**src/rtl/tx_gearbox.sv**
```systemverilog
// tx_gearbox: 66b->32b transmit gearbox for 10GBASE-R. It packs header+2x32b blocks into a 32b stream.
// A 33-cycle sequence accepts 32 words and emits 33, so upstream stalls once per sequence.
module tx_gearbox #(
    localparam int DATA_WIDTH     = 32,
    localparam int HEADER_WIDTH   = 2,
    localparam int SEQUENCE_WIDTH = 6
) (
    input  logic                    i_clk,
    input  logic                    i_reset_n,
    input  logic [DATA_WIDTH-1:0]   i_data,
    input  logic [HEADER_WIDTH-1:0] i_header,
    output logic                    o_ready,
    output logic                    o_header_ready,
    output logic [DATA_WIDTH-1:0]   o_data,
    output logic                    o_data_valid
);
    localparam int APP_WIDTH  = DATA_WIDTH + HEADER_WIDTH;
    localparam int COMB_WIDTH = 2 * DATA_WIDTH + HEADER_WIDTH;

    logic [SEQUENCE_WIDTH-1:0] seq_q, seq_d, lvl_q, lvl_d;
    logic [DATA_WIDTH-1:0]     pend_q, pend_d, data_d;
    logic                      ready_d, hdr_d;
    logic [APP_WIDTH-1:0]      app;
    logic [6:0]                app_w;
    logic [COMB_WIDTH-1:0]     pend_x, app_x, comb;

    // o_ready/o_header_ready describe the word consumed at the coming edge
    assign app    = !o_ready ? '0 : o_header_ready ? {i_data, i_header} : {{HEADER_WIDTH{1'b0}}, i_data};
    assign app_w  = !o_ready ? 7'd0 : o_header_ready ? 7'd34 : 7'd32;
    assign pend_x = {{(COMB_WIDTH - DATA_WIDTH){1'b0}}, pend_q};
    assign app_x  = {{(COMB_WIDTH - APP_WIDTH){1'b0}}, app};

    always_comb begin
        comb = '0;
        for (int i = 0; i < COMB_WIDTH; i++) begin
            comb[i] = (7'(i) < {1'b0, lvl_q}) ? pend_x[i] : app_x[7'(i) - {1'b0, lvl_q}];
        end
        seq_d   = !o_data_valid ? '0 : (seq_q == 6'd32) ? '0 : seq_q + 6'd1;
        lvl_d   = o_data_valid ? 6'(7'(lvl_q) + app_w - 7'd32) : '0;
        pend_d  = comb[2*DATA_WIDTH-1:DATA_WIDTH];
        data_d  = comb[DATA_WIDTH-1:0];
        ready_d = seq_d != 6'd32;
        hdr_d   = (seq_d != 6'd32) && !seq_d[0];
    end

    always_ff @(posedge i_clk or negedge i_reset_n) begin
        if (!i_reset_n) begin
            seq_q          <= '0;
            lvl_q          <= '0;
            pend_q         <= '0;
            o_data         <= '0;
            o_data_valid   <= 1'b0;
            o_ready        <= 1'b0;
            o_header_ready <= 1'b0;
        end else begin
            seq_q          <= seq_d;
            lvl_q          <= lvl_d;
            pend_q         <= pend_d;
            o_data         <= data_d;
            o_data_valid   <= 1'b1;
            o_ready        <= ready_d;
            o_header_ready <= hdr_d;
        end
    end

    // buffer must be empty at every sequence start and the 2 margin bits never reached
    assert property (@(posedge i_clk) disable iff (!i_reset_n)
        (lvl_q <= 6'd32) && (seq_q != 6'd0 || lvl_q == 6'd0) && (comb[COMB_WIDTH-1:2*DATA_WIDTH] == 2'b00));
endmodule

```
**config.mk**
```make
export PLATFORM = asap7
export DESIGN_NAME = tx_gearbox
export DESIGN_NICKNAME = d
export VERILOG_FILES = /design/src/rtl/tx_gearbox.sv
export SDC_FILE = /design/constraint.sdc
export NUM_CORES = 1
export LEC_CHECK = 0
export ABC_AREA = 1
export CAP_MARGIN = 20
export CORE_MARGIN = 1.5
export CORE_UTILIZATION = 40
export CORNER = TC
export CTS_BUF_LIST = BUFx4_ASAP7_75t_R BUFx8_ASAP7_75t_R
export CTS_CLUSTER_DIAMETER = 5
export DETAILED_ROUTE_END_ITERATION = 7
export DONT_BUFFER_PORTS = 1
export GPL_TIMING_DRIVEN = 0
export PLACE_DENSITY = 0.6
export SLEW_MARGIN = 10
export SYNTH_ARGS = -nofsm -noshare
export SYNTH_HDL_FRONTEND = slang
export SYNTH_SLANG_ARGS = --single-unit
```
**constraint.sdc**
```tcl
# times in ps, capacitances in fF
create_clock -name i_clk -period 605 [get_ports i_clk]
set_input_delay 121 -clock i_clk [delete_from_list [all_inputs] [get_ports i_clk]]
set_output_delay 121 -clock i_clk [all_outputs]
set_load 1 [all_outputs]
```
**asap7_excerpts/config.mk**
```make
# Excerpt of asap7/config.mk
# The design's config.mk overrides what is set with ?=.
export DONT_USE_CELLS          = *x1p*_ASAP7* *xp*_ASAP7*
export DONT_USE_CELLS          += SDF* ICG*
export IO_PLACER_H             ?= M4
export IO_PLACER_V             ?= M5
export MIN_ROUTING_LAYER       ?= M2
export MIN_CLK_ROUTING_LAYER   ?= M4
export MAX_ROUTING_LAYER       ?= M7
```
**asap7_excerpts/tech.lef**
```lef
# Excerpt of asap7/lef/asap7_tech_1x_201209.lef
LAYER M1
  TYPE ROUTING ;
  DIRECTION VERTICAL ;
  PITCH 0.036 ;
  WIDTH 0.018 ;
END M1
LAYER M2
  TYPE ROUTING ;
  DIRECTION HORIZONTAL ;
  WIDTH 0.018 ;
  PITCH 0.045 0.036 ;
END M2
LAYER M3
  TYPE ROUTING ;
  DIRECTION VERTICAL ;
  PITCH 0.036 ;
  WIDTH 0.018 ;
END M3
LAYER M4
  TYPE ROUTING ;
  DIRECTION HORIZONTAL ;
  PITCH 0.048 ;
  WIDTH 0.024 ;
END M4
LAYER M5
  TYPE ROUTING ;
  DIRECTION VERTICAL ;
  PITCH 0.048 ;
  WIDTH 0.024 ;
END M5
LAYER M6
  TYPE ROUTING ;
  DIRECTION HORIZONTAL ;
  PITCH 0.064 ;
  WIDTH 0.032 ;
END M6
LAYER M7
  TYPE ROUTING ;
  DIRECTION VERTICAL ;
  PITCH 0.064 ;
  WIDTH 0.032 ;
  TYPE ROUTING ;
  DIRECTION VERTICAL ;
END M7
# Excerpt of asap7/lef/asap7sc7p5t_28_R_1x_220121a.lef
SITE asap7sc7p5t
  CLASS CORE ;
  SIZE 0.054 BY 0.270 ;
END asap7sc7p5t
```
**asap7_excerpts/setRC.tcl**
```tcl
# Excerpt of asap7/setRC.tcl
# Resistance in kohm and capacitance in fF, per um of wire. Final timing uses extracted values instead.
set_layer_rc -layer M2 -resistance 4.62311E-02 -capacitance 1.84542E-01
set_layer_rc -layer M3 -resistance 3.63251E-02 -capacitance 1.53955E-01
set_layer_rc -layer M4 -resistance 2.03083E-02 -capacitance 1.89434E-01
set_layer_rc -layer M5 -resistance 1.93005E-02 -capacitance 1.71593E-01
set_layer_rc -layer M6 -resistance 1.18619E-02 -capacitance 1.76146E-01
set_layer_rc -layer M7 -resistance 1.25311E-02 -capacitance 1.47030E-01
set_wire_rc -signal -resistance 3.23151E-02 -capacitance 1.73323E-01
set_wire_rc -clock -resistance 5.13971E-02 -capacitance 1.44549E-01
```
**asap7_excerpts/cells.lib**
```liberty
/* Parts of the Liberty data used for synthesis and timing (excerpt, values as in the source). It
   holds, for a selection of cell families, the type with the most instances after synthesis (run
   1). It also covers part of the worst setup path after synthesis (run 1). Delay tables are given
   for some arcs of that path, cut to the rows and columns near its slews and loads. Of an arc's
   conditions, only those that set its delay on the path are kept. All files have the units and
   conditions of the first. Other cells, attributes and tables are omitted. */
/* asap7/lib/NLDM/asap7sc7p5t_AO_RVT_TT_nldm_211120.lib.gz */
library (asap7sc7p5t_AO_RVT_TT_nldm_211120) {
  delay_model : table_lookup;
  capacitive_load_unit (1,ff);
  leakage_power_unit : "1pW";
  time_unit : "1ps";
  voltage_unit : "1V";
  input_threshold_pct_fall : 50;
  input_threshold_pct_rise : 50;
  nom_temperature : 25;
  nom_voltage : 0.7;
  output_threshold_pct_fall : 50;
  output_threshold_pct_rise : 50;
  slew_lower_threshold_pct_fall : 10;
  slew_lower_threshold_pct_rise : 10;
  slew_upper_threshold_pct_fall : 90;
  slew_upper_threshold_pct_rise : 90;
  operating_conditions (PVT_0P7V_25C) {
    process : 1;
    temperature : 25;
    voltage : 0.7;
  }
  lu_table_template (delay_template_7x7_x1) {
    variable_1 : input_net_transition;
    variable_2 : total_output_net_capacitance;
  }
  cell (AOI21x1_ASAP7_75t_R) {
    area : 0.11664;
    leakage_power () {
      value : 126.959;
    }
    pin (Y) {
      direction : output;
      function : "(!A1 * !B) + (!A2 * !B)";
      timing () {
        related_pin : "B";
        timing_sense : negative_unate;
        timing_type : combinational;
        when : "(A1 * !A2)";
        cell_fall (delay_template_7x7_x1) {
          index_1 ("20, 40");
          index_2 ("1.44, 2.88, 5.76");
          values ( \
            "13.32, 17.3159, 24.5138", \
            "17.6991, 23.159, 31.7754" \
          );
        }
      }
    }
    pin (A1) {
      direction : input;
      capacitance : 1.11252;
      rise_capacitance : 1.09883;
      fall_capacitance : 1.11252;
    }
    pin (A2) {
      direction : input;
      capacitance : 0.963289;
      rise_capacitance : 0.963289;
      fall_capacitance : 0.962465;
    }
    pin (B) {
      direction : input;
      capacitance : 1.13437;
      rise_capacitance : 1.13437;
      fall_capacitance : 1.1324;
    }
  }
}
/* asap7/lib/NLDM/asap7sc7p5t_INVBUF_RVT_TT_nldm_220122.lib.gz */
library (asap7sc7p5t_INVBUF_RVT_TT_nldm_211120) {
  lu_table_template (delay_template_7x7_x1) {
    variable_1 : input_net_transition;
    variable_2 : total_output_net_capacitance;
  }
  cell (BUFx3_ASAP7_75t_R) {
    area : 0.08748;
    pin (Y) {
      direction : output;
      function : "A";
      timing () {
        related_pin : "A";
        timing_sense : positive_unate;
        timing_type : combinational;
        cell_rise (delay_template_7x7_x1) {
          index_1 ("10, 20, 40");
          index_2 ("5.76, 11.52, 23.04");
          values ( \
            "23.7218, 31.6066, 46.9681", \
            "26.961, 34.7612, 50.1283", \
            "32.3295, 40.228, 55.5787" \
          );
        }
      }
    }
    pin (A) {
      direction : input;
      capacitance : 0.62959;
      rise_capacitance : 0.62959;
      fall_capacitance : 0.629566;
    }
  }
  cell (INVx1_ASAP7_75t_R) {
    area : 0.04374;
    leakage_power () {
      value : 51.1588;
    }
    pin (Y) {
      direction : output;
      function : "!A";
    }
    pin (A) {
      direction : input;
      capacitance : 0.619928;
      rise_capacitance : 0.619928;
      fall_capacitance : 0.619647;
    }
  }
  cell (INVx2_ASAP7_75t_R) {
    area : 0.05832;
    pin (Y) {
      direction : output;
      function : "!A";
      timing () {
        related_pin : "A";
        timing_sense : negative_unate;
        timing_type : combinational;
        cell_rise (delay_template_7x7_x1) {
          index_1 ("10, 20");
          index_2 ("2.88, 5.76");
          values ( \
            "11.1874, 16.9408", \
            "14.8192, 20.7805" \
          );
        }
      }
    }
    pin (A) {
      direction : input;
      capacitance : 1.19281;
      rise_capacitance : 1.19281;
      fall_capacitance : 1.19161;
    }
  }
}
/* asap7/lib/NLDM/asap7sc7p5t_OA_RVT_TT_nldm_211120.lib.gz */
library (asap7sc7p5t_OA_RVT_TT_nldm_211120) {
  cell (OAI21x1_ASAP7_75t_R) {
    area : 0.11664;
    leakage_power () {
      value : 140.085;
    }
    pin (Y) {
      direction : output;
      function : "(!A1 * !A2) + (!B)";
    }
    pin (A1) {
      direction : input;
      capacitance : 1.1124;
      rise_capacitance : 1.1124;
      fall_capacitance : 1.09705;
    }
    pin (A2) {
      direction : input;
      capacitance : 0.952497;
      rise_capacitance : 0.952497;
      fall_capacitance : 0.952422;
    }
    pin (B) {
      direction : input;
      capacitance : 1.25069;
      rise_capacitance : 1.24855;
      fall_capacitance : 1.25069;
    }
  }
}
/* asap7/lib/NLDM/asap7sc7p5t_SIMPLE_RVT_TT_nldm_211120.lib.gz */
library (asap7sc7p5t_SIMPLE_RVT_TT_nldm_211120) {
  lu_table_template (delay_template_7x7_x1) {
    variable_1 : input_net_transition;
    variable_2 : total_output_net_capacitance;
  }
  cell (NAND2x1_ASAP7_75t_R) {
    area : 0.08748;
    pin (Y) {
      direction : output;
      function : "(!A) + (!B)";
      timing () {
        related_pin : "A";
        timing_sense : negative_unate;
        timing_type : combinational;
        cell_fall (delay_template_7x7_x1) {
          index_1 ("10, 20, 40");
          index_2 ("1.44, 2.88, 5.76");
          values ( \
            "10.9406, 15.108, 23.3538", \
            "13.1409, 17.5877, 25.8649", \
            "16.3091, 21.5071, 30.6774" \
          );
        }
      }
    }
    pin (A) {
      direction : input;
      capacitance : 0.990183;
      rise_capacitance : 0.990183;
      fall_capacitance : 0.953971;
    }
    pin (B) {
      direction : input;
      capacitance : 0.990331;
      rise_capacitance : 0.988843;
      fall_capacitance : 0.990331;
    }
  }
}
```
* Use of the excerpt's cells after synthesis (run 1)
Instances and area:
- AOI21x1 | count 195, area 22.745 µm²
- OAI21x1 | count 153, area 17.846 µm²
- INVx1 | count 106, area 4.636 µm²
- NAND2x1 | count 80, area 6.998 µm²
- BUFx3 | count 9, area 0.787 µm²
- INVx2 | count 6, area 0.350 µm²
- other types (25) | count 282, area 49.499 µm²
- all cells | count 831, area 102.862 µm²

* Cell delays on the worst setup path before layout (run 1)
No wires, ideal clock.
Launch: kind register to register, clock arrival at the launching flip-flop 0.0 ps
Arc by arc:
- DFFASRHQNx1 | arc CLK to QN, edges rise to fall, slew at the input 0.0 ps, fanout 2, load 3.13 fF, cell delay 66.7 ps, arrival at the output 66.7 ps
- BUFx6f | arc A to Y, edges fall to fall, slew at the input 39.8 ps, fanout 10, load 9.15 fF, cell delay 31.8 ps, arrival at the output 98.5 ps
- INVx2 | arc A to Y, edges fall to rise, slew at the input 16.0 ps, fanout 4, load 3.16 fF, cell delay 13.9 ps, arrival at the output 112.4 ps
- BUFx4f | arc A to Y, edges rise to rise, slew at the input 17.3 ps, fanout 10, load 10.84 fF, cell delay 29.2 ps, arrival at the output 141.6 ps
- BUFx3 | arc A to Y, edges rise to rise, slew at the input 27.7 ps, fanout 10, load 11.34 fF, cell delay 36.6 ps, arrival at the output 178.2 ps
- AOI21x1 | arc B to Y, edges rise to fall, slew at the input 37.2 ps, fanout 2, load 1.90 fF, cell delay 18.8 ps, arrival at the output 197.0 ps
- OAI21x1 | arc A2 to Y, edges fall to rise, slew at the input 21.6 ps, fanout 2, load 2.20 fF, cell delay 20.5 ps, arrival at the output 217.6 ps
- AOI21x1 | arc A1 to Y, edges rise to fall, slew at the input 29.5 ps, fanout 2, load 2.10 fF, cell delay 19.3 ps, arrival at the output 236.9 ps
- OAI21x1 | arc A1 to Y, edges fall to rise, slew at the input 22.8 ps, fanout 1, load 0.99 fF, cell delay 16.8 ps, arrival at the output 253.7 ps
- NAND2x1 | arc A to Y, edges rise to fall, slew at the input 19.6 ps, fanout 2, load 1.91 fF, cell delay 14.5 ps, arrival at the output 268.2 ps
- OAI21x1 | arc A2 to Y, edges fall to rise, slew at the input 17.5 ps, fanout 1, load 0.56 fF, cell delay 12.9 ps, arrival at the output 281.1 ps
End of the path: arrival 281.1 ps, required time 576.4 ps, setup slack 295.3 ps

==> impl_results.md, run 1 <==
- Layout Utilization: 0.445
- Worst slew pin tran: 161 ps
- Root Buffer: BUFx4
- Slew HR: 0.496
- FF-to-FF path depth: 10
- Hold Path Class: in2async
- Initial DRC Count: 98
- WHS: 29.5 ps
- Sequential fraction of the synthesis area: 0.287
- Max frequency: between 2 and 3 GHz
- Reg area: 29.6 um^2
- Critical path class: reg2reg
- HPWL Detailed: 2110 um
- CTS tree: built
- Slew Viols, Final: 0
- PD cells: 4050 mW/mm^2
- Leakage Power: 0.0827 uW
- Period Utilization, post-route: 0.591
- Post-synth cell types: 31
- Cell mode on critical path: OAI21x1
- DRT Pass-1 Iters: 4
- Origin of the critical flop-to-flop path: lvl_q[3]$_DFF_PN0_
- Detailed-route via count: 7811
- Status: completed
- Final hold viol count: 0
- Largest net degree at the start of global routing: 79
- Syn. warnings: 1
- Number of routed nets with antenna violations: 0
- Critical Path RT: 664 ps
- Buffers on Ports: 0
- Crit end category: register
- Post-CTS setup buffer count: 0
- WL M4: 244 um
- Commonest non-fill, non-tap cells in the layout: AOI21x1 (195), OAI21x1 (153), INVx1 (106), NAND2x1 (80), TIEHIx1 (79)
- Critical path arrival: 416 ps
- Die area: 362 um^2
- Worst skew pair latency: ~66 ps
- Delay-heaviest family, CP: buffers and inverters
- Fillers: 1433
- Asr flop ratio synth: 1.00
- CP max stage delay: 86 ps
- Setup TNS Final: 0 ps
- Setup-failing EPs final: 0
- Die W: 19.0 um
- Buf/Inv on CP: 4
- Critical path's slowest cell: DFFASRHQNx1
- R2R setup slack: 247 ps
- Drt via density: 7.51
- DR WL M3: 1210 um
- Total CTS buffers: 9
- NumNets Final: approximately 960
- GPL Wtd Cong: between 0.5 and 0.6
- RSZ-0062 raised after global routing: no
- Die extent in y: 19.0 um
- Worst R2R End: pend_q[21]$_DFF_PN0_
- CTS resizes: 0
- DRC: 0
- Post-Syn Area: 103 um^2
- Setup Skew: between 5 and 6 ps
- All-Layer GR Usage: 0.0861
- Synthesis-to-layout area growth: 8.22%
- FP Rows: 58
- M2 Wirelength: between 1000 and 1500 um
- Crit path max fanout: 9
- # H-tree levels: 3
- Vias in the first global route: 6912
- IO Pins: 71
- Peak supply drop: 1.19 mV
- Clock Path Buffers: 2
- Mean post-synth cell area: 0.124 um^2
- Share of cells above drive strength 1: 0.149
- Commonest non-fill, non-tap cell in the layout: AOI21x1
- CP cell instances: INVx2 > NOR2x1 > INVx1 > AND2x2 > BUFx4f > INVx3 > AOI21x1 > OAI21x1 > NAND2x1 > OAI21x1
- Core area: ~250 um^2
- # diodes: 0
- Max-Cap Viols: 0
- First-pass GRT wire length: 3920 um
- Clock Pin Slew Worst Setup and Hold Paths: 26 ps
- Global route overflow: 0
- Post-synthesis register bit count: 78
- Multi-input logic area: 64.1 um^2
- WL final: around 2600 um
- Most used DFF post-synth: DFFASRHQNx1
- Starting Density: 0.411
- Startpoint Class: register
- Hold_buf cts: 0
- Post-synthesis cell count: 831
- Sink Count: 78
- Minimum clock period: 358 ps
- Wire length per cell: 2.45 um
-- Yosys cell counts, types with 4 or more instances --
cell type | n | area [um^2]
AND2x2 | 33 | 2.89
AND3x1 | 11 | 0.962
AO21x1 | 15 | 1.31
AOI21x1 | 195 | 22.7
BUFx2 | 22 | 1.60
BUFx3 | 9 | 0.787
BUFx4f | 4 | 0.467
DFFASRHQNx1 | 78 | 29.6
INVx1 | 106 | 4.64
INVx2 | 6 | 0.350
INVx3 | 4 | 0.292
NAND2x1 | 80 | 7.00
NOR2x1 | 32 | 2.80
NOR2x2 | 7 | 1.02
OA21x2 | 16 | 1.63
OAI21x1 | 153 | 17.8
OR3x1 | 16 | 1.40
OR4x1 | 8 | 0.816
OR5x1 | 11 | 1.28
XOR2x2 | 8 | 1.28
-- report_power, final --
part,internal (uW),switching (uW),total [uW]
clock,45.1,53.9,99.0
combinational,63.4,141,205
sequential,140,6.24,146
total,249,202,450
-- worst max-delay path by stage --
stage	from	end	cells after the start	slack, ps
after floorplan	lvl_q[1]$_DFF_PN0_	pend_q[30]$_DFF_PN0_	10	295
after global placement	lvl_q[2]$_DFF_PN0_	pend_q[21]$_DFF_PN0_	10	257
after detailed placement	lvl_q[2]$_DFF_PN0_	pend_q[21]$_DFF_PN0_	10	255
after CTS	lvl_q[3]$_DFF_PN0_	o_data[21]$_DFF_PN0_	10	253
after global routing	lvl_q[3]$_DFF_PN0_	o_data[21]$_DFF_PN0_	10	236
final	lvl_q[3]$_DFF_PN0_	pend_q[21]$_DFF_PN0_	10	247
-- metal layers --
| layer | global-route usage | vias up | share of wire |
|---|---|---|---|
| M1 | - | 2893 | - |
| M2 | 0.210 | 4459 | 0.41 |
| M3 | 0.166 | 410 | 0.47 |
| M4 | 0.0272 | 49 | 0.096 |
| M5 | 0.0179 | 0 | 0.022 |
| M6 | 0 | 0 | 0 |
| M7 | 0 | - | 0 |
-- through the flow --
| stage | instances | total power, uW | instance area [um^2] | worst slack, ps |
|---|---|---|---|---|
| after floorplan | 909 | 329 | 106 | 295 |
| after global placement | 1025 | 355 | 110 | 257 |
| after detailed placement | 1025 | 356 | 110 | 255 |
| after CTS | 1040 | 453 | 111 | 253 |
| after global routing | 1040 | 470 | 111 | 236 |
| final | 1040 | 450 | 111 | 247 |
-- area by class of cell --
cell class / instances / area share
Multi-Input combinational cell: 594 / 0.576
Tap cell: 116 / 0.0304
Clock inverter: 3 / 0.00196
Inverter: 117 / 0.0483
Tie cell: 79 / 0.0310
Buffer: 41 / 0.0338
Clock buffer: 12 / 0.0130
Sequential cell: 78 / 0.266
-- cells by family after synthesis --
| logic type | synth area share |
|---|---|
| AOI/OAI and AO/OA | 0.423 |
| xor gates and xnor gates | 0.0140 |
| buffers and inverters | 0.0889 |
| DFF | 0.287 |
| other | 0.000425 |
| and+or+nand+nor | 0.186 |
-- state kept, by name (all words and copies together) (netlist names) --
signal          flops
lvl_q               5
o_data             32
o_header_ready      1
pend_q             32
o_data_valid        1
o_ready             1
seq_q               6
-- worst reg2reg max path, delay by kind of cell (launching register included) --
| family | cells | stage delay (ps) |
|---|---|---|
| flops | 1 | 86 |
| buf+inv | 4 | 120 |
| compound gates | 3 | 56 |
| simple gates | 3 | 89 |
Power figures use the tool's default switching activity.
==> run 2: changes to the inputs <==
clock period = 347 ps   (was 605 ps; I/O delays follow)
==> run 2 against run 1 <==
  * Die area unchanged
  * Clock-buffer cell count unchanged
  * Total power rose by 77%
  * Final cell count rose by 1.3%
  * Clock skew shrank 0.076 ps
  * Final area up 1.5%
  * Worst hold slack got worse by 14 ps
==> impl_results.md, run 2 (synthesis gave the netlist of run 1 again) <==
- Worst slew pin tran: 108 ps (-53.2 ps)
- Initial DRC Count: 73 (-26%)
- WL final: 2560 um (+0.31%)
- Share of cells above drive strength 1: 0.163 (+0.0138)
- Number of routed nets with antenna violations: 0 (unchanged)
- Slew Viols, Final: 0 (unchanged)
- Max frequency: 2.95 GHz (+5.5%)
- Drt via density: 7.39 (-1.5%)
- Sink Count: 78 (unchanged)
- Largest net degree at the start of global routing: 79 (unchanged)
- Global route overflow: 0 (unchanged)
- Crit path max fanout: 7 (-2)
- FP Rows: 58 (unchanged)
- Critical path class: reg2reg
- Setup TNS Final: 0 ps (unchanged)
- Status: completed
- HPWL Detailed: 2110 um (unchanged)
- Buffers on Ports: 0 (unchanged)
- Crit end category: register
- # diodes: 0 (unchanged)
- NumNets Final: 970 (+1.5%)
- Starting Density: 0.411 (unchanged)
- Hold Path Class: in2async
- Die area: 362 um^2 (unchanged)
- Peak supply drop: 2.08 mV (+74%)
- # H-tree levels: 3 (unchanged)
- DP Cell Count: 1025 (unchanged)
- Setup Skew: 5.31 ps (-0.0764 ps)
- Setup-failing EPs final: 0 (unchanged)
- IO Pins: 71 (unchanged)
- RSZ-0062 raised after global routing: no
- Detailed-route via count: 7794 (-0.22%)
- Root Buffer: BUFx4
- Post-route insts no fill: 1054 (+1.3%)
- PD cells: 7070 mW/mm^2 (+75%)
- Commonest non-fill, non-tap cell in the layout: AOI21x1
- Die W: 19.0 um (unchanged)
- CTS tree: built
- Minimum clock period: 339 ps (-18.5 ps)
- Synthesis-to-layout area growth: 9.89%
- GPL Wtd Cong: 0.568 (unchanged)
- DRT Pass-1 Iters: 4 (unchanged)
- Total CTS buffers: 9 (unchanged)
- Clock Pin Slew Worst Setup and Hold Paths: 26 ps (about the same)
- Core area: 250 um^2 (unchanged)
- Final hold viol count: 0 (unchanged)
- All-Layer GR Usage: 0.0865 (+0.000375)
- Clock Path Buffers: 2 (unchanged)
- Vias in the first global route: 6947 (+0.51%)
- DRC: 0 (unchanged)
- Leakage Power: 0.0856 uW (+3.5%)
- Die extent in y: 19.0 um (unchanged)
- First-pass GRT wire length: 3940 um (+0.36%)
- Top Registers: o_data x32, pend_q x32, seq_q x6
- Startpoint Class: register
- Worst skew pair latency: 66 ps (about the same)
- Max-Cap Viols: 0 (unchanged)
- Wire length per cell: 2.43 um (-1.0%)
- Critical Path RT: 394 ps (-270 ps)
- Cell Area, Placed: 110 um^2 (unchanged)
- Period Utilization, post-route: 0.977 (+0.386)
- Commonest non-fill, non-tap cells in the layout: AOI21x1 (195), OAI21x1 (153), INVx1 (105), NAND2x1 (80), TIEHIx1 (79)
- Slew HR: 0.662 (+0.166)
- Critical path arrival: 386 ps (-30 ps)
- Fin area: 113 um^2 (+1.5%)
==> run 2: power by group <==
group	switching [uW]	total, uW	internal [uW]
clock network	94.3	173	78.7
logic	253	371	118
registers	10.4	255	244
==> run 2: metal layers <==
| layer | GRT usage | routed length, um | part of all wire | up-vias |
|---|---|---|---|---|
| M1 | - | - | - | 2921 |
| M2 | 0.211 | 1030 | 0.40 | 4421 |
| M3 | 0.166 | 1220 | 0.48 | 406 |
| M4 | 0.0270 | 248 | 0.097 | 46 |
| M5 | 0.0192 | 59 | 0.023 | 0 |
| M6 | 0 | 0 | 0 | 0 |
| M7 | 0 | 0 | 0 | - |
==> run 2: repair_timing <==
| item | in CTS | in global routing |
|---|---|---|
| setup buffers | 3 | 9 |
| endpoints found under the setup margin | 15 | 49 |
| hold endpoints to repair | 78 | 15 |
| pin swaps | 0 | 1 |
| hold buffers | 1 | 1 |
==> run 2: stage by stage <==
stage,utilization,worst slack [ps],hold WS (ps),total power [uW]
2_1_floorplan,-,37.3,48.2,574
3_3_place_gp,0.438,-1.26,52.3,620
3_5_place_dp,0.438,-3.16,52.1,621
4_1_cts,0.446,2.91,12.9,797
5_1_grt,0.452,0.100,10.6,834
6_report,0.452,7.95,15.8,799
==> run 2: worst paths after layout <==
| kind | startpoint | to | slack (ps) | cells after the start |
|---|---|---|---|---|
| setup reg to reg | lvl_q[3]$_DFF_PN0_ | pend_q[29]$_DFF_PN0_ | 8 | 8 |
| max in group asynchronous | i_reset_n | pend_q[17]$_DFF_PN0_ | 245 | 3 |
| setup / recovery | lvl_q[3]$_DFF_PN0_ | pend_q[29]$_DFF_PN0_ | 8 | 8 |
| hold / removal | i_reset_n | seq_q[4]$_DFF_PN0_ | 16 | 2 |
| min in group i_clk | i_data[31] | pend_q[15]$_DFF_PN0_ | 19 | 3 |
| hold reg to reg | pend_q[1]$_DFF_PN0_ | o_data[1]$_DFF_PN0_ | 61 | 2 |
==> run 2: final cells by class <==
| cell class | count | area (um^2) |
|---|---|---|
| Buffer | 40 | 3.67 |
| Clock buffer | 12 | 1.44 |
| Clock inverter | 3 | 0.219 |
| Fill cell | 1428 | 137 |
| Inverter | 117 | 5.45 |
| Multi-Input combinational cell | 594 | 64.1 |
| Sequential cell | 78 | 29.6 |
| Tap cell | 116 | 3.38 |
| Tie cell | 79 | 3.46 |
| Timing Repair Buffer | 15 | 1.74 |
==> run 2: critical path: stages (launching register included) <==
cell and delay, ps:
DFFASRHQNx1 80, BUFx3 31, NOR2x2 21, NAND2x1 25
NAND2x1 23, AND2x2 38, INVx1 40, OR4x1 49
OAI21x1 10
